This design was run with modified .lib files in place of the original ASAP7 PDK's. Gate delays, capacitances and power were changed (see the excerpt below), so these are not the results of the original ASAP7. The PDK's .lef, .gds and wire RC files are unchanged.

==> src/rtl/spi_pkg.sv <==
`default_nettype none
// ============================================================================
// spi_pkg : shared SPI register addresses, field layouts, FSM codes, resets
// Rev 1.0
// ============================================================================
package spi_pkg;

  localparam int unsigned ADDR_CR1 = 0;
  localparam int unsigned ADDR_CR2 = 1;
  localparam int unsigned ADDR_BR  = 2;
  localparam int unsigned ADDR_SR  = 3;
  localparam int unsigned ADDR_DR  = 5;

  // CR1 layout, MSB first; spi_core decodes the same structure
  typedef struct packed {
    logic spe;
    logic mstr;
    logic cpol;
    logic cpha;
    logic ssoe;
    logic lsbfe;
    logic modfen;
    logic spiswai;
  } cr1_t;

  localparam int unsigned CR2_SPIE    = 7;
  localparam int unsigned CR2_SPTIE   = 6;
  localparam int unsigned CR2_ERRIE   = 5;
  localparam int unsigned CR2_BIDIROE = 1;
  localparam int unsigned CR2_SPC0    = 0;

  localparam int unsigned BR_SPPR_LSB = 4;
  localparam int unsigned BR_SPR_LSB  = 0;

  localparam int unsigned SR_SPIF  = 7;
  localparam int unsigned SR_OVRF  = 6;
  localparam int unsigned SR_SPTEF = 5;
  localparam int unsigned SR_MODF  = 4;

  localparam logic [7:0] CR2_RST = 8'h00;
  localparam logic [7:0] BR_RST  = 8'h00;

  localparam logic [1:0] ST_IDLE   = 2'd0;
  localparam logic [1:0] ST_LAUNCH = 2'd1;
  localparam logic [1:0] ST_BUSY   = 2'd2;

endpackage
`default_nettype wire

==> src/rtl/spi_regs.sv <==
`default_nettype none
// ============================================================================
// spi_regs : SPI register file, TX/RX buffering and one-byte transfer sequencer
// Rev 1.0
// ============================================================================
module spi_regs
  import spi_pkg::*;
#(
  parameter int unsigned ADDR_W  = 3,
  parameter logic [7:0]  CR1_RST = 8'h04
) (
  input  logic              clk_in,
  input  logic              rstn_in,
  input  logic              sel_in,
  input  logic              wr_in,
  input  logic              rd_in,
  input  logic [ADDR_W-1:0] addr_in,
  input  logic [7:0]        wdata_in,
  output logic [7:0]        rdata_out,
  output logic [7:0]        spi_cr1_out,
  output logic              spie_out,
  output logic              sptie_out,
  output logic              errie_out,
  output logic              bidiroe_out,
  output logic              spc0_out,
  output logic [2:0]        sppr_out,
  output logic [2:0]        spr_out,
  output logic [7:0]        spi_dr_out,
  output logic              new_tx_out,
  input  logic              finished_in,
  input  logic [7:0]        shift_in,
  input  logic              mode_fault_in,
  output logic              irq_out
);

  localparam logic [ADDR_W-1:0] A_CR1 = ADDR_W'(ADDR_CR1);
  localparam logic [ADDR_W-1:0] A_CR2 = ADDR_W'(ADDR_CR2);
  localparam logic [ADDR_W-1:0] A_BR  = ADDR_W'(ADDR_BR);
  localparam logic [ADDR_W-1:0] A_SR  = ADDR_W'(ADDR_SR);
  localparam logic [ADDR_W-1:0] A_DR  = ADDR_W'(ADDR_DR);

  cr1_t       cr1_q, cr1_d, wcr1;
  logic [7:0] cr2_q, cr2_d, br_q, br_d;
  logic [7:0] tx_buf_q, tx_buf_d, rx_buf_q, rx_buf_d;
  logic [7:0] dr_q, dr_d, rdata_q, rdata_d, sr_val;
  logic       spif_q, spif_d, ovrf_q, ovrf_d, sptef_q, sptef_d, modf_q, modf_d;
  logic       pending_q, pending_d, new_tx_q, new_tx_d, irq_q, irq_d, fin_q, fin_d;
  logic       arm_spif_q, arm_spif_d, arm_modf_q, arm_modf_d;
  logic [1:0] state_q, state_d;
  logic       wr, rd, busy, rise, fault, abort;

  assign wr    = sel_in & wr_in;
  assign rd    = sel_in & rd_in;
  assign busy  = (state_q != ST_IDLE);
  assign rise  = finished_in & ~fin_q & busy;
  assign fault = mode_fault_in & cr1_q.mstr;
  assign wcr1  = cr1_t'(wdata_in);
  // Dropping SPE, by write or by mode fault, cancels any queued or running byte
  assign abort = fault | (wr & (addr_in == A_CR1) & ~wcr1.spe);

  always_comb begin
    sr_val           = 8'h00;
    sr_val[SR_SPIF]  = spif_q;
    sr_val[SR_OVRF]  = ovrf_q;
    sr_val[SR_SPTEF] = sptef_q;
    sr_val[SR_MODF]  = modf_q;
  end

  always_comb begin
    cr1_d      = cr1_q;
    cr2_d      = cr2_q;
    br_d       = br_q;
    tx_buf_d   = tx_buf_q;
    rx_buf_d   = rx_buf_q;
    dr_d       = dr_q;
    rdata_d    = rdata_q;
    spif_d     = spif_q;
    ovrf_d     = ovrf_q;
    sptef_d    = sptef_q;
    modf_d     = modf_q;
    pending_d  = pending_q;
    new_tx_d   = 1'b0;
    fin_d      = finished_in;
    arm_spif_d = arm_spif_q;
    arm_modf_d = arm_modf_q;
    state_d    = state_q;
    irq_d      = (cr2_q[CR2_SPIE] & spif_q) | (cr2_q[CR2_SPTIE] & sptef_q) |
                 (cr2_q[CR2_ERRIE] & (modf_q | ovrf_q));

    if (rd) begin
      case (addr_in)
        A_CR1:   rdata_d = cr1_q;
        A_CR2:   rdata_d = cr2_q;
        A_BR:    rdata_d = br_q;
        A_SR:    rdata_d = sr_val;
        A_DR:    rdata_d = rx_buf_q;
        default: rdata_d = 8'h00;
      endcase
    end

    if (wr) begin
      case (addr_in)
        A_CR1: begin
          cr1_d = wcr1;
          if (arm_modf_q) modf_d = 1'b0;
        end
        A_CR2:   cr2_d = wdata_in;
        A_BR:    br_d  = wdata_in;
        A_DR: begin
          if (sptef_q) begin
            tx_buf_d  = wdata_in;
            pending_d = 1'b1;
            sptef_d   = 1'b0;
          end
        end
        default: ;
      endcase
    end

    if (rd && (addr_in == A_DR) && arm_spif_q) begin
      spif_d = 1'b0;
      ovrf_d = 1'b0;
    end

    // An SR read arms each clear sequence; any other access disarms it
    if (rd && (addr_in == A_SR)) begin
      arm_spif_d = spif_q;
      arm_modf_d = modf_q;
    end else if (rd || wr) begin
      arm_spif_d = 1'b0;
      arm_modf_d = 1'b0;
    end

    case (state_q)
      ST_IDLE: begin
        if (pending_q && cr1_q.spe) begin
          new_tx_d  = 1'b1;
          dr_d      = tx_buf_q;
          pending_d = 1'b0;
          sptef_d   = 1'b1;
          state_d   = ST_LAUNCH;
        end
      end
      ST_LAUNCH: state_d = ST_BUSY;
      ST_BUSY:   state_d = ST_BUSY;
      default:   state_d = ST_IDLE;
    endcase

    if (rise) begin
      state_d = ST_IDLE;
      spif_d  = 1'b1;
      if (spif_q) ovrf_d   = 1'b1;
      else        rx_buf_d = shift_in;
    end

    if (fault) begin
      modf_d     = 1'b1;
      cr1_d.mstr = 1'b0;
      cr1_d.spe  = 1'b0;
    end

    if (abort) begin
      pending_d = 1'b0;
      sptef_d   = 1'b1;
      new_tx_d  = 1'b0;
      state_d   = ST_IDLE;
    end
  end

  always_ff @(posedge clk_in or negedge rstn_in) begin
    if (!rstn_in) begin
      cr1_q      <= cr1_t'(CR1_RST);
      cr2_q      <= CR2_RST;
      br_q       <= BR_RST;
      tx_buf_q   <= 8'h00;
      rx_buf_q   <= 8'h00;
      dr_q       <= 8'h00;
      rdata_q    <= 8'h00;
      spif_q     <= 1'b0;
      ovrf_q     <= 1'b0;
      sptef_q    <= 1'b1;
      modf_q     <= 1'b0;
      pending_q  <= 1'b0;
      new_tx_q   <= 1'b0;
      irq_q      <= 1'b0;
      fin_q      <= 1'b1;
      arm_spif_q <= 1'b0;
      arm_modf_q <= 1'b0;
      state_q    <= ST_IDLE;
    end else begin
      cr1_q      <= cr1_d;
      cr2_q      <= cr2_d;
      br_q       <= br_d;
      tx_buf_q   <= tx_buf_d;
      rx_buf_q   <= rx_buf_d;
      dr_q       <= dr_d;
      rdata_q    <= rdata_d;
      spif_q     <= spif_d;
      ovrf_q     <= ovrf_d;
      sptef_q    <= sptef_d;
      modf_q     <= modf_d;
      pending_q  <= pending_d;
      new_tx_q   <= new_tx_d;
      irq_q      <= irq_d;
      fin_q      <= fin_d;
      arm_spif_q <= arm_spif_d;
      arm_modf_q <= arm_modf_d;
      state_q    <= state_d;
    end
  end

  assign rdata_out   = rdata_q;
  assign spi_cr1_out = cr1_q;
  assign spie_out    = cr2_q[CR2_SPIE];
  assign sptie_out   = cr2_q[CR2_SPTIE];
  assign errie_out   = cr2_q[CR2_ERRIE];
  assign bidiroe_out = cr2_q[CR2_BIDIROE];
  assign spc0_out    = cr2_q[CR2_SPC0];
  assign sppr_out    = br_q[BR_SPPR_LSB +: 3];
  assign spr_out     = br_q[BR_SPR_LSB +: 3];
  assign spi_dr_out  = dr_q;
  assign new_tx_out  = new_tx_q;
  assign irq_out     = irq_q;

endmodule
`default_nettype wire
==> config.mk <==
export PLATFORM = asap7
export DESIGN_NAME = spi_regs
export DESIGN_NICKNAME = d
export VERILOG_FILES = /design/src/rtl/spi_pkg.sv /design/src/rtl/spi_regs.sv
export SDC_FILE = /design/constraint.sdc
export NUM_CORES = 1
export LEC_CHECK = 0
export BC_NLDM_LIB_FILES = /design/modified/asap7sc7p5t_AO_RVT_FF_nldm_211120.lib /design/modified/asap7sc7p5t_INVBUF_RVT_FF_nldm_220122.lib /design/modified/asap7sc7p5t_OA_RVT_FF_nldm_211120.lib /design/modified/asap7sc7p5t_SIMPLE_RVT_FF_nldm_211120.lib /design/modified/asap7sc7p5t_SEQ_RVT_FF_nldm_220123.lib
export BUFFER_PORTS_ARGS = -buffer_cell BUFx2_ASAP7_75t_R
export CORE_ASPECT_RATIO = 1.4
export CORE_MARGIN = 1
export CORE_UTILIZATION = 45
export CORNER = BC
export CTS_CLUSTER_DIAMETER = 15
export CTS_CLUSTER_SIZE = 30
export DETAILED_ROUTE_END_ITERATION = 12
export MAX_ROUTING_LAYER = M5
export PLACE_DENSITY = 0.82
export SYNTH_ARGS = -nofsm -noshare
export SYNTH_HDL_FRONTEND = slang
export SYNTH_SLANG_ARGS = --single-unit
==> constraint.sdc <==
# times in ps, capacitances in fF
create_clock -name clk_in -period 140 [get_ports clk_in]
set_input_delay 14 -clock clk_in [delete_from_list [all_inputs] [get_ports clk_in]]
set_output_delay 14 -clock clk_in [all_outputs]
set_load 0.5 [all_outputs]
==> asap7_excerpts/config.mk <==
# Some lines of asap7/config.mk
# The design's config.mk overrides what is set with ?=.
export DONT_USE_CELLS          = *x1p*_ASAP7* *xp*_ASAP7*
export DONT_USE_CELLS          += SDF* ICG*
export IO_PLACER_H             ?= M4
export IO_PLACER_V             ?= M5
export PLACE_DENSITY ?= 0.60
export MIN_ROUTING_LAYER       ?= M2
export MIN_CLK_ROUTING_LAYER   ?= M4
export MAX_ROUTING_LAYER       ?= M7
==> asap7_excerpts/tech.lef <==
# Some lines of asap7/lef/asap7_tech_1x_201209.lef
LAYER M1
  TYPE ROUTING ;
  DIRECTION VERTICAL ;
  PITCH 0.036 ;
  WIDTH 0.018 ;
END M1
LAYER M2
  TYPE ROUTING ;
  DIRECTION HORIZONTAL ;
  WIDTH 0.018 ;
  PITCH 0.045 0.036 ;
END M2
LAYER M3
  TYPE ROUTING ;
  DIRECTION VERTICAL ;
  PITCH 0.036 ;
  WIDTH 0.018 ;
END M3
LAYER M4
  TYPE ROUTING ;
  DIRECTION HORIZONTAL ;
  PITCH 0.048 ;
  WIDTH 0.024 ;
END M4
LAYER M5
  TYPE ROUTING ;
  DIRECTION VERTICAL ;
  PITCH 0.048 ;
  WIDTH 0.024 ;
END M5
LAYER M6
  TYPE ROUTING ;
  DIRECTION HORIZONTAL ;
  PITCH 0.064 ;
  WIDTH 0.032 ;
END M6
LAYER M7
  TYPE ROUTING ;
  DIRECTION VERTICAL ;
  PITCH 0.064 ;
  WIDTH 0.032 ;
  TYPE ROUTING ;
  DIRECTION VERTICAL ;
END M7
# Some lines of asap7/lef/asap7sc7p5t_28_R_1x_220121a.lef
SITE asap7sc7p5t
  CLASS CORE ;
  SIZE 0.054 BY 0.270 ;
END asap7sc7p5t
==> asap7_excerpts/setRC.tcl <==
# Some lines of asap7/setRC.tcl
# Resistance in kohm and capacitance in fF, per um of wire. Final timing uses extracted values instead.
set_layer_rc -layer M2 -resistance 4.62311E-02 -capacitance 1.84542E-01
set_layer_rc -layer M3 -resistance 3.63251E-02 -capacitance 1.53955E-01
set_layer_rc -layer M4 -resistance 2.03083E-02 -capacitance 1.89434E-01
set_layer_rc -layer M5 -resistance 1.93005E-02 -capacitance 1.71593E-01
set_layer_rc -layer M6 -resistance 1.18619E-02 -capacitance 1.76146E-01
set_layer_rc -layer M7 -resistance 1.25311E-02 -capacitance 1.47030E-01
set_wire_rc -signal -resistance 3.23151E-02 -capacitance 1.73323E-01
set_wire_rc -clock -resistance 5.13971E-02 -capacitance 1.44549E-01
==> asap7_excerpts/modified/cells.lib <==
/* Modified .lib (not the original ASAP7 values) */
/* An excerpt, not the whole library; the values are the modified ones that the flow read. It holds,
   for a selection of cell families, the type with the most total area after synthesis of run 1.
   Some cells of the worst setup path after layout of run 1 are included. Some of that path's arcs
   have their delay table, with only the index points near the path's slews and loads. Further
   tables are examples, with their first few index points only. Units and nominal conditions, the
   same in each file, are given once. Everything else is left out. */
/* /design/modified/asap7sc7p5t_AO_RVT_FF_nldm_211120.lib (modified) */
library (asap7sc7p5t_AO_RVT_FF_nldm_211120) {
  delay_model : table_lookup;
  capacitive_load_unit (1,ff);
  leakage_power_unit : "1pW";
  time_unit : "1ps";
  voltage_unit : "1V";
  nom_voltage : 0.77;
  lu_table_template (delay_template_7x7_x1) {
    variable_1 : input_net_transition;
    variable_2 : total_output_net_capacitance;
  }
  cell (AO21x1_ASAP7_75t_R) {
    area : 0.08748;
    leakage_power () {
      value : 94.3174;
    }
    pin (Y) {
      direction : output;
      function : "(A1 * A2) + (B)";
      timing () {
        related_pin : "A1";
        timing_sense : positive_unate;
        timing_type : combinational;
        cell_rise (delay_template_7x7_x1) {
          index_1 ("5, 10");
          index_2 ("0.72, 1.44");
          values ( \
            "12.4286, 14.7214", \
            "13.3135, 15.6101" \
          );
        }
      }
    }
    pin (A1) {
      direction : input;
      capacitance : 0.452606;
      rise_capacitance : 0.452606;
      fall_capacitance : 0.446466;
    }
    pin (A2) {
      direction : input;
      capacitance : 0.462946;
      rise_capacitance : 0.462946;
      fall_capacitance : 0.462821;
    }
    pin (B) {
      direction : input;
      capacitance : 0.463158;
      rise_capacitance : 0.457577;
      fall_capacitance : 0.463158;
    }
  }
}
/* /design/modified/asap7sc7p5t_INVBUF_RVT_FF_nldm_220122.lib (modified) */
library (asap7sc7p5t_INVBUF_RVT_FF_nldm_211120) {
  lu_table_template (delay_template_7x7_x1) {
    variable_1 : input_net_transition;
    variable_2 : total_output_net_capacitance;
  }
  cell (BUFx2_ASAP7_75t_R) {
    area : 0.0729;
    leakage_power () {
      value : 95.6765;
    }
    pin (Y) {
      direction : output;
      function : "A";
    }
    pin (A) {
      direction : input;
      capacitance : 0.502027;
      rise_capacitance : 0.502027;
      fall_capacitance : 0.501734;
    }
  }
  cell (BUFx3_ASAP7_75t_R) {
    area : 0.08748;
    pin (Y) {
      direction : output;
      function : "A";
      timing () {
        related_pin : "A";
        timing_sense : positive_unate;
        timing_type : combinational;
        cell_rise (delay_template_7x7_x1) {
          index_1 ("5, 10, 20");
          index_2 ("1.44, 2.88, 5.76, 11.52");
          values ( \
            "8.00338, 9.15678, 11.1563, 14.8234", \
            "9.05818, 10.1965, 12.1884, 15.8503", \
            "10.9196, 12.0716, 14.0721, 17.7044" \
          );
        }
      }
    }
    pin (A) {
      direction : input;
      capacitance : 0.603356;
      rise_capacitance : 0.603228;
      fall_capacitance : 0.603356;
    }
  }
  cell (BUFx6f_ASAP7_75t_R) {
    area : 0.1458;
    pin (Y) {
      direction : output;
      function : "A";
      timing () {
        related_pin : "A";
        timing_sense : positive_unate;
        timing_type : combinational;
        cell_rise (delay_template_7x7_x1) {
          index_1 ("5, 10");
          index_2 ("2.88, 5.76, 11.52");
          values ( \
            "7.71392, 8.88603, 10.9129", \
            "8.80109, 9.96726, 11.9765" \
          );
        }
      }
    }
    pin (A) {
      direction : input;
      capacitance : 1.15985;
      rise_capacitance : 1.15985;
      fall_capacitance : 1.15677;
    }
  }
  cell (INVx1_ASAP7_75t_R) {
    area : 0.04374;
    leakage_power () {
      value : 21.8529;
    }
    pin (Y) {
      direction : output;
      function : "!A";
      timing () {
        related_pin : "A";
        timing_sense : negative_unate;
        timing_type : combinational;
        cell_rise (delay_template_7x7_x1) {
          index_1 ("5, 10, 20");
          index_2 ("0.72, 1.44");
          values ( \
            "4.73622, 6.5371", \
            "6.08402, 8.07062", \
            "7.99143, 10.6302" \
          );
        }
      }
    }
    pin (A) {
      direction : input;
      capacitance : 0.594833;
      rise_capacitance : 0.5948;
      fall_capacitance : 0.594833;
    }
  }
}
/* /design/modified/asap7sc7p5t_OA_RVT_FF_nldm_211120.lib (modified) */
library (asap7sc7p5t_OA_RVT_FF_nldm_211120) {
  lu_table_template (delay_template_7x7_x1) {
    variable_1 : input_net_transition;
    variable_2 : total_output_net_capacitance;
  }
  power_lut_template (power_template_7x7_x1) {
    variable_1 : input_transition_time;
    variable_2 : total_output_net_capacitance;
  }
  cell (OA21x2_ASAP7_75t_R) {
    area : 0.10206;
    leakage_power () {
      value : 134.968;
    }
    pin (Y) {
      direction : output;
      function : "(A1 * B) + (A2 * B)";
      timing () {
        related_pin : "A1";
        timing_sense : positive_unate;
        timing_type : combinational;
        cell_rise (delay_template_7x7_x1) {
          index_1 ("5, 10");
          index_2 ("1.44, 2.88, 5.76");
          values ( \
            "13.8865, 16.1333, 19.9819", \
            "15.184, 17.4314, 21.277" \
          );
        }
      }
      internal_power () {
        related_pin : "B";
        when : "(!A1 * A2)";
        rise_power (power_template_7x7_x1) {
          index_1 ("5, 10");
          index_2 ("1.44, 2.88, 5.76");
          values ( \
            "0.358182, 0.374758, 0.393229", \
            "0.348449, 0.363925, 0.383378" \
          );
        }
      }
    }
    pin (A1) {
      direction : input;
      capacitance : 0.550338;
      rise_capacitance : 0.543007;
      fall_capacitance : 0.550338;
    }
    pin (A2) {
      direction : input;
      capacitance : 0.577156;
      rise_capacitance : 0.577156;
      fall_capacitance : 0.577095;
    }
    pin (B) {
      direction : input;
      capacitance : 0.566326;
      rise_capacitance : 0.566326;
      fall_capacitance : 0.560034;
    }
  }
}
/* /design/modified/asap7sc7p5t_SIMPLE_RVT_FF_nldm_211120.lib (modified) */
library (asap7sc7p5t_SIMPLE_RVT_FF_nldm_250407) {
  lu_table_template (delay_template_7x7) {
    variable_1 : input_net_transition;
    variable_2 : total_output_net_capacitance;
  }
  power_lut_template (power_template_7x7) {
    variable_1 : input_transition_time;
    variable_2 : total_output_net_capacitance;
  }
  cell (AND2x2_ASAP7_75t_R) {
    area : 0.08748;
    cell_leakage_power : 61.231;
    leakage_power () {
      value : 61.231;
    }
    pin (Y) {
      direction : output;
      function : "(A * B)";
    }
    pin (A) {
      direction : input;
      capacitance : 0.520285;
      rise_capacitance : 0.520285;
      fall_capacitance : 0.509897;
    }
    pin (B) {
      direction : input;
      capacitance : 0.53085;
      rise_capacitance : 0.530048;
      fall_capacitance : 0.53085;
    }
  }
  cell (AND4x1_ASAP7_75t_R) {
    area : 0.10206;
    pin (Y) {
      direction : output;
      function : "(A * B * C * D)";
      timing () {
        related_pin : "B";
        timing_sense : positive_unate;
        timing_type : combinational;
        cell_rise (delay_template_7x7) {
          index_1 ("5, 10, 20");
          index_2 ("0.72, 1.44");
          values ( \
            "25.2155, 28.8031", \
            "26.3476, 29.9262", \
            "28.7888, 32.3597" \
          );
        }
      }
    }
    pin (A) {
      direction : input;
      capacitance : 0.604983;
      rise_capacitance : 0.603877;
      fall_capacitance : 0.604983;
    }
    pin (B) {
      direction : input;
      capacitance : 0.56475;
      rise_capacitance : 0.56475;
      fall_capacitance : 0.555051;
    }
    pin (C) {
      direction : input;
      capacitance : 0.563142;
      rise_capacitance : 0.563142;
      fall_capacitance : 0.552581;
    }
    pin (D) {
      direction : input;
      capacitance : 0.579652;
      rise_capacitance : 0.579652;
      fall_capacitance : 0.56842;
    }
  }
  cell (NAND2x1_ASAP7_75t_R) {
    area : 0.08748;
    cell_leakage_power : 97.8506;
    leakage_power () {
      value : 97.8506;
    }
    pin (Y) {
      direction : output;
      function : "(!A) + (!B)";
      internal_power () {
        related_pin : "B";
        rise_power (power_template_7x7) {
          index_1 ("5, 10, 20");
          index_2 ("0.72, 1.44, 2.88");
          values ( \
            "0.266762, 0.291657, 0.314435", \
            "0.243302, 0.264902, 0.290024", \
            "0.235009, 0.24793, 0.265265" \
          );
        }
      }
    }
    pin (A) {
      direction : input;
      capacitance : 0.992662;
      rise_capacitance : 0.992662;
      fall_capacitance : 0.961685;
    }
    pin (B) {
      direction : input;
      capacitance : 0.994106;
      rise_capacitance : 0.992625;
      fall_capacitance : 0.994106;
    }
  }
  cell (NAND2x2_ASAP7_75t_R) {
    area : 0.1458;
    pin (Y) {
      direction : output;
      function : "(!A) + (!B)";
      timing () {
        related_pin : "A";
        timing_sense : negative_unate;
        timing_type : combinational;
        cell_rise (delay_template_7x7) {
          index_1 ("5, 10");
          index_2 ("1.44, 2.88, 5.76");
          values ( \
            "7.70223, 9.71987, 13.6363", \
            "9.34862, 11.3785, 15.3199" \
          );
        }
      }
    }
    pin (A) {
      direction : input;
      capacitance : 1.93116;
      rise_capacitance : 1.93116;
      fall_capacitance : 1.87329;
    }
    pin (B) {
      direction : input;
      capacitance : 2.04402;
      rise_capacitance : 2.04051;
      fall_capacitance : 2.04402;
    }
  }
  cell (NOR2x1_ASAP7_75t_R) {
    area : 0.08748;
    cell_leakage_power : 55.9649;
    leakage_power () {
      value : 55.9649;
    }
    pin (Y) {
      direction : output;
      function : "(!A * !B)";
      timing () {
        related_pin : "A";
        timing_sense : negative_unate;
        timing_type : combinational;
        cell_rise (delay_template_7x7) {
          index_1 ("5, 10, 20");
          index_2 ("0.72, 1.44");
          values ( \
            "6.0407, 7.72253", \
            "7.12574, 8.86125", \
            "8.52362, 10.5928" \
          );
        }
      }
    }
    pin (A) {
      direction : input;
      capacitance : 0.795291;
      rise_capacitance : 0.768508;
      fall_capacitance : 0.795291;
    }
    pin (B) {
      direction : input;
      capacitance : 0.806059;
      rise_capacitance : 0.806059;
      fall_capacitance : 0.804628;
    }
  }
  cell (OR4x1_ASAP7_75t_R) {
    area : 0.10206;
    cell_leakage_power : 52.5834;
    leakage_power () {
      value : 52.5834;
    }
    pin (Y) {
      direction : output;
      function : "(A) + (B) + (C) + (D)";
      timing () {
        related_pin : "A";
        timing_sense : positive_unate;
        timing_type : combinational;
        cell_rise (delay_template_7x7) {
          index_1 ("5, 10, 20");
          index_2 ("0.72, 1.44, 2.88");
          values ( \
            "10.4719, 12.634, 16.689", \
            "11.9681, 14.1329, 18.1997", \
            "14.0306, 16.2386, 20.34" \
          );
        }
      }
    }
    pin (A) {
      direction : input;
      capacitance : 0.56496;
      rise_capacitance : 0.56496;
      fall_capacitance : 0.563627;
    }
    pin (B) {
      direction : input;
      capacitance : 0.527735;
      rise_capacitance : 0.517844;
      fall_capacitance : 0.527735;
    }
    pin (C) {
      direction : input;
      capacitance : 0.526607;
      rise_capacitance : 0.515713;
      fall_capacitance : 0.526607;
    }
    pin (D) {
      direction : input;
      capacitance : 0.542181;
      rise_capacitance : 0.530336;
      fall_capacitance : 0.542181;
    }
  }
  cell (TIEHIx1_ASAP7_75t_R) {
    area : 0.04374;
    cell_leakage_power : 0.985924;
    leakage_power () {
      value : 0.985924;
    }
    pin (H) {
      direction : output;
      function : "1";
    }
  }
  cell (XOR2x2_ASAP7_75t_R) {
    area : 0.16038;
    cell_leakage_power : 170.338;
    leakage_power () {
      value : 170.338;
    }
    pin (Y) {
      direction : output;
      function : "(A * !B) + (!A * B)";
      timing () {
        related_pin : "A";
        timing_sense : non_unate;
        timing_type : combinational;
        cell_rise (delay_template_7x7) {
          index_1 ("5, 10");
          index_2 ("1.44, 2.88");
          values ( \
            "16.6643, 18.5294", \
            "17.7229, 19.5909" \
          );
        }
      }
    }
    pin (A) {
      direction : input;
      capacitance : 0.697078;
      rise_capacitance : 0.643103;
      fall_capacitance : 0.697078;
    }
    pin (B) {
      direction : input;
      capacitance : 0.757218;
      rise_capacitance : 0.757218;
      fall_capacitance : 0.75264;
    }
  }
}
/* /design/modified/asap7sc7p5t_SEQ_RVT_FF_nldm_220123.lib (modified) */
library (asap7sc7p5t_SEQ_RVT_FF_nldm_220123) {
  lu_table_template (delay_template_7x7) {
    variable_1 : input_net_transition;
    variable_2 : total_output_net_capacitance;
  }
  power_lut_template (passive_power_template_7x1) {
    variable_1 : input_transition_time;
  }
  cell (DFFASRHQNx1_ASAP7_75t_R) {
    area : 0.37908;
    leakage_power () {
      value : 169.697;
    }
    pin (QN) {
      direction : output;
      function : "IQN";
      timing () {
        related_pin : "CLK";
        timing_sense : non_unate;
        timing_type : rising_edge;
        cell_fall (delay_template_7x7) {
          index_1 ("5, 10, 20");
          index_2 ("0.72, 1.44");
          values ( \
            "43.0964, 47.72", \
            "44.9044, 49.5339", \
            "48.211, 52.8332" \
          );
        }
      }
    }
    pin (CLK) {
      direction : input;
      capacitance : 0.382396;
      rise_capacitance : 0.382396;
      fall_capacitance : 0.382248;
      internal_power () {
        when : "(!D * !RESETN * !SETN * !QN)";
        rise_power (passive_power_template_7x1) {
          index_1 ("5, 10");
          values ( \
            "0.284325, 0.280211" \
          );
        }
      }
    }
    pin (D) {
      direction : input;
      capacitance : 0.473806;
      rise_capacitance : 0.473806;
      fall_capacitance : 0.471588;
    }
    pin (RESETN) {
      direction : input;
      capacitance : 0.610211;
      rise_capacitance : 0.610211;
      fall_capacitance : 0.60823;
    }
    pin (SETN) {
      direction : input;
      capacitance : 0.88499;
      rise_capacitance : 0.883204;
      fall_capacitance : 0.88499;
    }
    ff (IQN,IQNN) {
      clear : "!SETN";
      clocked_on : "CLK";
      next_state : "!D";
      preset : "!RESETN";
    }
  }
}
Results with the modified .lib:
Cells and area after synthesis of run 1, for the excerpt's cell types
instances and area
  cell type         number  area of all instances (um^2)
  DFFASRHQNx1       68      25.777
  NAND2x1           44      3.849
  OA21x2            37      3.776
  INVx1             46      2.012
  AND2x2            16      1.400
  AO21x1            16      1.400
  NOR2x1            14      1.225
  OR4x1             11      1.123
  BUFx2             15      1.094
  AND4x1            10      1.021
  BUFx3             6       0.525
  BUFx6f            3       0.437
  NAND2x2           2       0.292
  XOR2x2            1       0.160
  TIEHIx1           1       0.044
  other types (14)  44      4.986
  total             334     49.120

Worst setup path after layout of run 1, arc by arc
With extracted wires. A load is pins plus wire; the timer also models wire resistance, so a delay can differ from the table's value at that load.

start of the path
  kind = register -> register
  clock arrival at the launching flip-flop = 30.0 ps

arcs
  cell type    pins       edges         input wire delay (ps)  input slew (ps)  load (fF)  cell delay (ps)
  DFFASRHQNx1  CLK to QN  rise to fall  0.0                    9.8              0.65       44.4
  BUFx3        A to Y     fall to fall  0.0                    16.1             4.08       12.5
  NAND2x2      A to Y     fall to rise  0.4                    7.5              1.62       8.8
  AND4x1       B to Y     rise to rise  0.1                    10.1             0.65       26.0
  BUFx3        A to Y     rise to rise  0.0                    12.3             3.28       10.7
  BUFx6f       A to Y     rise to rise  0.5                    7.3              5.53       8.5
  AO21x1       A1 to Y    rise to rise  2.1                    9.2              0.73       13.2

at the end point
  arrival = 157.1 ps
  required time = 153.6 ps
  path slack = -3.5 ps

Results with the modified .lib:
==> results of run 1 <==
power groups by stage:
stage	Sequential, uW	Combinational (uW)	Clock [uW]
after floorplan	955	627	0
after global placement	953	881	0
after detailed placement	952	895	0
after CTS	944	944	429
after global routing	955	999	452
final	945	962	429
worst max-delay path: stages (launching register included):
cell	delay, ps
DFFASRHQNx1	44
BUFx3	13
NAND2x2	9
AND4x1	26
BUFx3	11
BUFx6f	8
AO21x1	13
stage by stage:
stage,hold WS (ps),std cells,utilization
after floorplan,-16.43,401,-
after global placement,11.64,561,0.5621
after global routing,0.5599,623,0.6131
final,0.1791,623,0.6131
after detailed placement,11.40,561,0.5621
after CTS,0.4956,616,0.6055
state kept, by name, summed over array words and instances (netlist names), 2 cells and up:
| name | cells |
|---|---|
| rdata_out | 8 |
| spi_cr1_out | 8 |
| spi_dr_out | 8 |
| br_q | 8 |
| rx_buf_q | 8 |
| state_q | 2 |
| cr2_q | 8 |
| tx_buf_q | 8 |
layout by cell type (no fill, tap or decap), types with 3 or more instances in the layout:
master,Yosys,routed
AND4x1,10,9
BUFx4,0,9
AND2x2,16,14
DFFASRHQNx1,68,68
AND3x1,3,3
INVx1,46,46
OR4x1,11,11
BUFx3,6,38
AOI22x1,3,3
AO21x2,7,7
NOR2x1,14,14
AO21x1,16,16
INVx2,2,4
OAI22x1,4,4
OR3x1,8,8
TIEHIx1,1,68
BUFx6f,3,5
NAND2x2,2,5
OA21x2,37,37
NAND2x1,44,41
BUFx2,15,102
OA211x2,6,6
logic make-up after synthesis:
family                    synth area share
DFF                                 0.5248
buffers and inverters              0.08994
other                            0.0008905
and+or+nand+nor                     0.2084
AOI/OAI and AO/OA                   0.1728
xor gates and xnor gates          0.003265
cell type report:
type,instances,share of cell area
Clock buffer,13,0.02157
Clock inverter,2,0.001779
Inverter,48,0.03247
Multi-Input combinational cell,191,0.2926
Sequential cell,68,0.3932
Tap cell,90,0.04003
Tie cell,68,0.04536
Timing Repair Buffer,143,0.1730
layer usage:
layer	part of all wire	vias up	wire, microns
M1	-	1409	-
M2	0.32	1994	340
M3	0.53	250	562
M4	0.090	59	95
M5	0.055	0	58
M6	0	0	0
M7	0	-	0
what timing repair did:
| item | in CTS | in global routing |
|---|---|---|
| pin swaps | 4 | 6 |
| endpoints found under the hold margin | 64 | 6 |
| resized for setup | 4 | 8 |
| gates cloned | 3 | 1 |
| setup buffers | 3 | 5 |
| hold buffers | 34 | 2 |
| endpoints found under the setup margin | 11 | 26 |
path summary, 6_finish.rpt:
check	cells past startpoint	end	slack, ps
worst max-delay path	6	rx_buf_q[3]	-3
worst min-delay path	4	br_q[6]	0.2
worst max register to register	6	rx_buf_q[3]	-3
worst min register to register	1	rdata_out[4]	43
max in group asynchronous	4	spi_cr1_out[2]	104
min in group clk_in	3	tx_buf_q[7]	2
==> results_dict.tcl, run 1 <==
set metrics [dict create \
    r2r_start "state_q[0]" \
    crit_fanout 8 \
    finalNetCount 555 \
    p_int_uw 1680 \
    p_sw_uw 655.4 \
    cts_made_buffers 9 \
    period_share 1.025 \
    cts_tree "built" \
    ys_seq_area_frac 0.5248 \
    grt-ovfl-total 0 \
    m2_usage 0.1777 \
    fin_ws_ps -3.489 \
    initial_utilization 0.4593 \
    synth-main-ff-cell "DFFASRHQNx1" \
    multiInputGateArea_sq_um 19.19 \
    clock-root-buffer "BUFx4" \
    regArea_sq_um 25.78 \
    p_clk_frac 0.184 \
    ys_ff_latch 68 \
    yosysUniqueCellTypes 29 \
    routed_wl_mm 1.057 \
    finish.instance_area_sq_um 65.57 \
    busiest_layer "M3" \
    dpl-instance-area_sq_um 60.11 \
    max_freq_mhz 6969 \
    drc 0 \
    use_m3 0.1781 \
    power_uw 2336 \
    area_growth_pct 33.48 \
    worst_hold_path_type "in -> async" \
    vias 3712 \
    setup_viol 18 \
    synth_area_sq_um 49.12 \
    use_m4 0.01828 \
    cp_data_required_time_ps 154 \
    end_kind "flip-flop" \
    period_needed_ps 143.5 \
    htreeDepth 3 \
    async_flop_share 1.000 \
    wl_per_cell_microns 1.697 \
    ys_warn_count 1 \
    syn_inst 334 \
    place_congestion 0.6439 \
    cap_violations 0 \
    first_pass_iters 2 \
    grtUsageTotal 0.1101 \
    final_max_slew_viol_count 0 \
    post-synth-top-area-cell "DFFASRHQNx1" \
    grt_pass1_vias 3597 \
    syn_avg_cell_area_sq_um 0.1471 \
    die_x_microns 10.83 \
    timing_hold_violations_final 0 \
    seqPwrFrac 0.405 \
    worstSetupStartpointType "flip-flop" \
    rsz0062_at_grt "true" \
    synth.most_common_cell "DFFASRHQNx1" \
    critical_path_class "reg -> reg" \
    via_per_inst 5.958 \
    drive_gt1_frac 0.4447 \
    grt_pass1_wl_mm 1.653 \
    cellPowerDensity_nw_per_um2 35620 \
    cp-startpoint "state_q[0]" \
    setup-tns-final_ps -46.23 \
    clock_latency_ps 30 \
    ant_nets 0 \
    ys_top_cells_by_area "DFFASRHQNx1, NAND2x1, OA21x2, INVx1, AND2x2" \
    io_buffers 62 \
    row_count 45 \
    critPathArrivalTime_ps 157 \
    peakVddDrop_mv 7.947 \
    fill_cells 537 \
    status "finished, violations left" \
    io-pin-count 63 \
    clock_sinks 68 \
    fin_skew_ps 1.542 \
    slew_headroom 0.8391 \
    antenna_cells 0 \
    violations "setup timing" \
    yosys.area.top_type_share 0.5248 \
    coreArea_sq_um 106.9 \
    path_clk_slew_ps 10 \
    p_leak_uw 0.03543 \
    dp_hpwl_microns 776.3 \
    dieArea_sq_um 155.5 \
    cts_buffer_depth 2 \
    worst_slew_pin_slew_ps 51.50 \
    drtIter0Drc 82 \
    fp.dieH_microns 14.36 \
    combPwrFrac 0.412 \
    netSwitchingFraction 0.2806 \
    synth_top_cells_by_count "DFFASRHQNx1, INVx1, NAND2x1, OA21x2" \
    grt_max_degree 26 \
    post-place-ws_ps -0.7536 \
]
Power figures use the tool's default switching activity.
==> run 2: changes to the inputs <==
--- a/config.mk
+++ b/config.mk
@@ -8,7 +8,7 @@
 export BC_NLDM_LIB_FILES = /design/modified/asap7sc7p5t_AO_RVT_FF_nldm_211120.lib /design/modified/asap7sc7p5t_INVBUF_RVT_FF_nldm_220122.lib /design/modified/asap7sc7p5t_OA_RVT_FF_nldm_211120.lib /design/modified/asap7sc7p5t_SIMPLE_RVT_FF_nldm_211120.lib /design/modified/asap7sc7p5t_SEQ_RVT_FF_nldm_220123.lib
 export BUFFER_PORTS_ARGS = -buffer_cell BUFx2_ASAP7_75t_R
 export CORE_ASPECT_RATIO = 1.4
-export CORE_MARGIN = 1
+export CORE_MARGIN = 1.5
 export CORE_UTILIZATION = 45
 export CORNER = BC
 export CTS_CLUSTER_DIAMETER = 15
Results with the modified .lib:
==> results_dict.tcl, run 2 (synthesis results as in run 1) <==
set metrics [dict create \
    status "finished, violations left" \
    violations "setup timing" \
    mostFrequentLayoutCells "BUFx2, DFFASRHQNx1, TIEHIx1" \
    slowest_stage "DFFASRHQNx1" \
    worst_hold_path_type "in -> reg" \
    finalNetCount 555 \
    ant_nets 0 \
    final_max_slew_viol_count 0 \
    slowest_delay_ps 51 \
    slew_headroom 0.8318 \
    die_x_microns 11.83 \
    worst_slew_pin_slew_ps 53.83 \
    crit_fanout 16 \
    setup-tns-final_ps -41.32 \
    drive_gt1_frac 0.4401 \
    grtUsageTotal 0.09858 \
    path_clk_slew_ps 11 \
    period_share 1.028 \
    io-pin-count 63 \
    via_per_inst 5.843 \
    vias 3646 \
    cp_cell_sequence "NAND2x1, AND4x1, BUFx6f, AO21x1" \
    area_growth_pct 32.95 \
    htreeDepth 3 \
    cellPowerDensity_nw_per_um2 35330 \
    drtIter0Drc 92 \
    peakVddDrop_mv 11.28 \
    cts_tree "built" \
    path_buf_inv 1 \
    clock_latency_ps 30 \
    post-place-ws_ps -2.273 \
    dp_hpwl_microns 823.1 \
    clock-root-buffer "BUFx4" \
    worstSetupStartpointType "flip-flop" \
    fin_util 0.6106 \
    dr_wl_m3_microns 584 \
    grt_pass1_vias 3580 \
    setup_viol 17 \
    rsz0062_at_grt "true" \
    cts_buffer_depth 2 \
    antenna_cells 0 \
    top_layer "M5" \
    row_count 45 \
    p_leak_uw 0.03479 \
    grt-ovfl-total 0 \
    fill_cells 534 \
    grt_max_degree 25 \
    cap_violations 0 \
    clock_sinks 68 \
    cp_data_required_time_ps 154 \
    wl_per_cell_microns 1.721 \
    drt-m2-wl_microns 349 \
    dpl.cell_count 561 \
    fin_ws_ps -3.911 \
    max_freq_mhz 6949 \
    io_buffers 62 \
    place_congestion 0.6194 \
    coreArea_sq_um 106.9 \
    first_pass_iters 4 \
    cts_made_buffers 9 \
    critPathArrivalTime_ps 158 \
    routed_wl_mm 1.074 \
    cpLargestDelayFamily "flip-flops" \
    critical_path_class "reg -> reg" \
    fin_skew_ps 2.362 \
    initial_utilization 0.4593 \
    grt_pass1_wl_mm 1.730 \
    dieArea_sq_um 181.7 \
    timing_hold_violations_final 0 \
    layout_commonest_cell "BUFx2" \
    period_needed_ps 143.9 \
    drc 0 \
    regArea_sq_um 25.78 \
    multiInputGateArea_sq_um 19.06 \
    wl_m4_microns 84 \
    end_kind "flip-flop" \
    fp.dieH_microns 15.36 \
    final_cells 624 \
]
## run 2: final cells by class
class,count,share of cell area
clock buffer,10,0.01674
multi-input combinational,191,0.2918
inverter,48,0.03260
tap,90,0.04019
clock inverter,6,0.006475
tie,68,0.04555
timing repair buffer,143,0.1719
sequential,68,0.3947
## run 2: layer usage
metal / global-route usage / up-vias
M3: 0.1643 / 191
M4: 0.02140 / 51
M2: 0.1486 / 1994
M6: - / 0
M7: - / -
M5: 0.03342 / 0
M1: - / 1410
## run 2: worst register-to-register path, delay by kind of cell (launching register included)
kind / cells / stage delay, ps
AOI/OAI and AO/OA: 1 / 19
buffers and inverters: 1 / 12
DFF: 1 / 51
and+or+nand+nor: 2 / 46
## run 2: power by group
part	internal [uW]	switching, uW	leakage [uW]
combinational	617	322	0.0264
sequential	825	125	0.00731
clock	196	222	0.00111
## run 2: final timing paths
kind / cells past startpoint / end / from / slack, ps
setup / recovery: 4 / rx_buf_q[3] / state_q[0] / -4
hold / removal: 3 / br_q[5] / wdata_in[5] / 1
setup reg to reg: 4 / rx_buf_q[3] / state_q[0] / -4
hold reg to reg: 1 / rdata_out[5] / rdata_out[5] / 43
max in group asynchronous: 5 / sptef_q / rstn_in / 95
min in group asynchronous: 5 / spi_cr1_out[6] / rstn_in / 8
## run 2: through the flow
step	hold slack [ps]	total power (uW)	instance area, sq um
floorplan	-16.43	1582	52.30
finish	0.9814	2307	65.30
global route	0.04870	2384	65.30
detailed placement	11.55	1851	60.11
global placement	11.62	1836	60.11
CTS	0.2329	2298	64.60
## run 2: repair_timing
| action | in CTS | in global routing |
|---|---|---|
| setup buffers | 1 | 4 |
| hold buffers | 38 | 4 |
| pin swaps | 1 | 4 |
| gates resized for setup | 2 | 3 |
| hold endpoints to repair | 64 | 4 |
| setup endpoints to repair | 11 | 29 |
==> run 3: changes to the inputs <==
==> constraint.sdc (replaced) <==
# times in ps, capacitances in fF
create_clock -name clk_in -period 116 [get_ports clk_in]
set_input_delay 11.6 -clock clk_in [delete_from_list [all_inputs] [get_ports clk_in]]
set_output_delay 11.6 -clock clk_in [all_outputs]
set_load 0.5 [all_outputs]
Results with the modified .lib:
==> results_dict.tcl, run 3 (synthesis results as in run 1) <==
set metrics [dict create \
    finalNetCount 617 \
    worstSetupStartpointType "flip-flop" \
    routed_wl_mm 1.286 \
    finish.instance_area_sq_um 72.23 \
    io_buffers 62 \
    layout_commonest_cell "BUFx3" \
    fin_ws_ps -26.13 \
    rsz0062_at_grt "true" \
    dpl-instance-area_sq_um 63.88 \
    status "finished, violations left" \
    dp_hpwl_microns 862.1 \
    drive_gt1_frac 0.5311 \
    first_pass_iters 4 \
    grt_pass1_vias 3916 \
    fin_skew_ps 2.125 \
    violations "setup timing" \
    coreArea_sq_um 106.9 \
    htreeDepth 3 \
    fp.dieH_microns 15.36 \
    clock_latency_ps 30 \
    dieArea_sq_um 181.7 \
    cellPowerDensity_nw_per_um2 43250 \
    critPathArrivalTime_ps 156 \
    worst_hold_path_type "in -> reg" \
    area_growth_pct 47.05 \
    grt_pass1_wl_mm 1.934 \
    hold_slack_ps 1.792 \
    path_clk_slew_ps 11 \
    cts_made_buffers 9 \
    clock-root-buffer "BUFx4" \
    slowest_stage "DFFASRHQNx1" \
    critical_path_class "reg -> reg" \
    end_kind "flip-flop" \
    clock_sinks 68 \
    cap_violations 0 \
    power_uw 3124 \
    grt_max_degree 25 \
    place_congestion 0.6431 \
    dpl.cell_count 594 \
    mostFrequentLayoutCells "BUFx3, BUFx2, DFFASRHQNx1, TIEHIx1, OA21x2" \
    grt-ovfl-total 0 \
    crit_fanout 16 \
    timing_hold_violations_final 0 \
    post-place-ws_ps -22.94 \
    p_leak_uw 0.04263 \
    initial_utilization 0.4593 \
    period_share 1.225 \
    wl_per_cell_microns 1.877 \
    die_x_microns 11.83 \
    slowest_delay_ps 45 \
    reg2reg_depth 5 \
    ant_nets 0 \
    setup_viol 48 \
    final_cells 685 \
    cp_cell_sequence "BUFx3, NAND2x2, AND4x1, BUFx6f, AO21x1" \
    worst_slew_pin_slew_ps 48.32 \
    cts_tree "built" \
    max_freq_mhz 7036 \
    row_count 45 \
    drtIter0Drc 98 \
    vias 4149 \
    holdPathStages 4 \
    grtUsageTotal 0.1110 \
    cts_buffer_depth 2 \
    cp_data_required_time_ps 130 \
    drc 0 \
    peakVddDrop_mv 10.25 \
    io-pin-count 63 \
    slew_headroom 0.8490 \
    period_needed_ps 142.1 \
    via_per_inst 6.057 \
    antenna_cells 0 \
    final_max_slew_viol_count 0 \
]
## run 3: cell type report
cell class	count	area, sq um
flip-flops and latches	68	25.78
clock buffers	11	1.268
well taps	90	2.624
tie cells	68	2.974
fillers	498	34.72
repair buffers	205	17.28
multi-input cells	191	19.76
clock inverters	4	0.2770
inverters	48	2.274
## run 3: path summary, 6_finish.rpt
| path | start | end | slack, ps |
|---|---|---|---|
| min in group asynchronous | rstn_in | tx_buf_q[4] | 5 |
| min | finished_in | fin_q | 2 |
| max | state_q[1] | rx_buf_q[6] | -26 |
| max reg2reg | state_q[1] | rx_buf_q[6] | -26 |
| max in group asynchronous | rstn_in | fin_q | 70 |
| min reg2reg | rdata_out[5] | rdata_out[5] | 43 |
## run 3: routing by layer
layer  GRT usage  vias up  wire, microns  part of all wire
M1             -     1533              -                 -
M2        0.1696     2232            404              0.31
M3        0.1890      324            697              0.54
M4       0.01805       60            119             0.093
M5       0.03593        0             65             0.051
M6             -        0              0                 0
M7             -        -              0                 0
## run 3: report_power, final
group          switching, uW  total [uW]  internal, uW  leakage (uW)
Clock                    266         529           263       0.00121
Sequential               153        1150           995       0.00731
Combinational            481        1450           965        0.0341
Total                    900        3120          2220        0.0426
## run 3: metrics by stage
stage	setup TNS, ps	util
3_5_place_dp	-782.7	0.5973
5_1_grt	-930.3	0.6754
6_report	-791.0	0.6754
4_1_cts	-719.7	0.6638
2_1_floorplan	-826.6	-
3_3_place_gp	-728.7	0.5973
## run 3: what timing repair did
item	4_1_cts	5_1_grt
hold buffers	48	1
setup buffers	18	11
resized for setup	24	11
gates cloned	3	0
endpoints found under the setup margin	53	60
pin swaps	8	4
hold endpoints to repair	69	1
## run 3: worst max-delay path, delay by kind of cell (launching register included)
kind / cells / cell delay, ps
compound gates: 1 / 15
simple gates: 2 / 37
buf+inv: 2 / 24
flops: 1 / 44
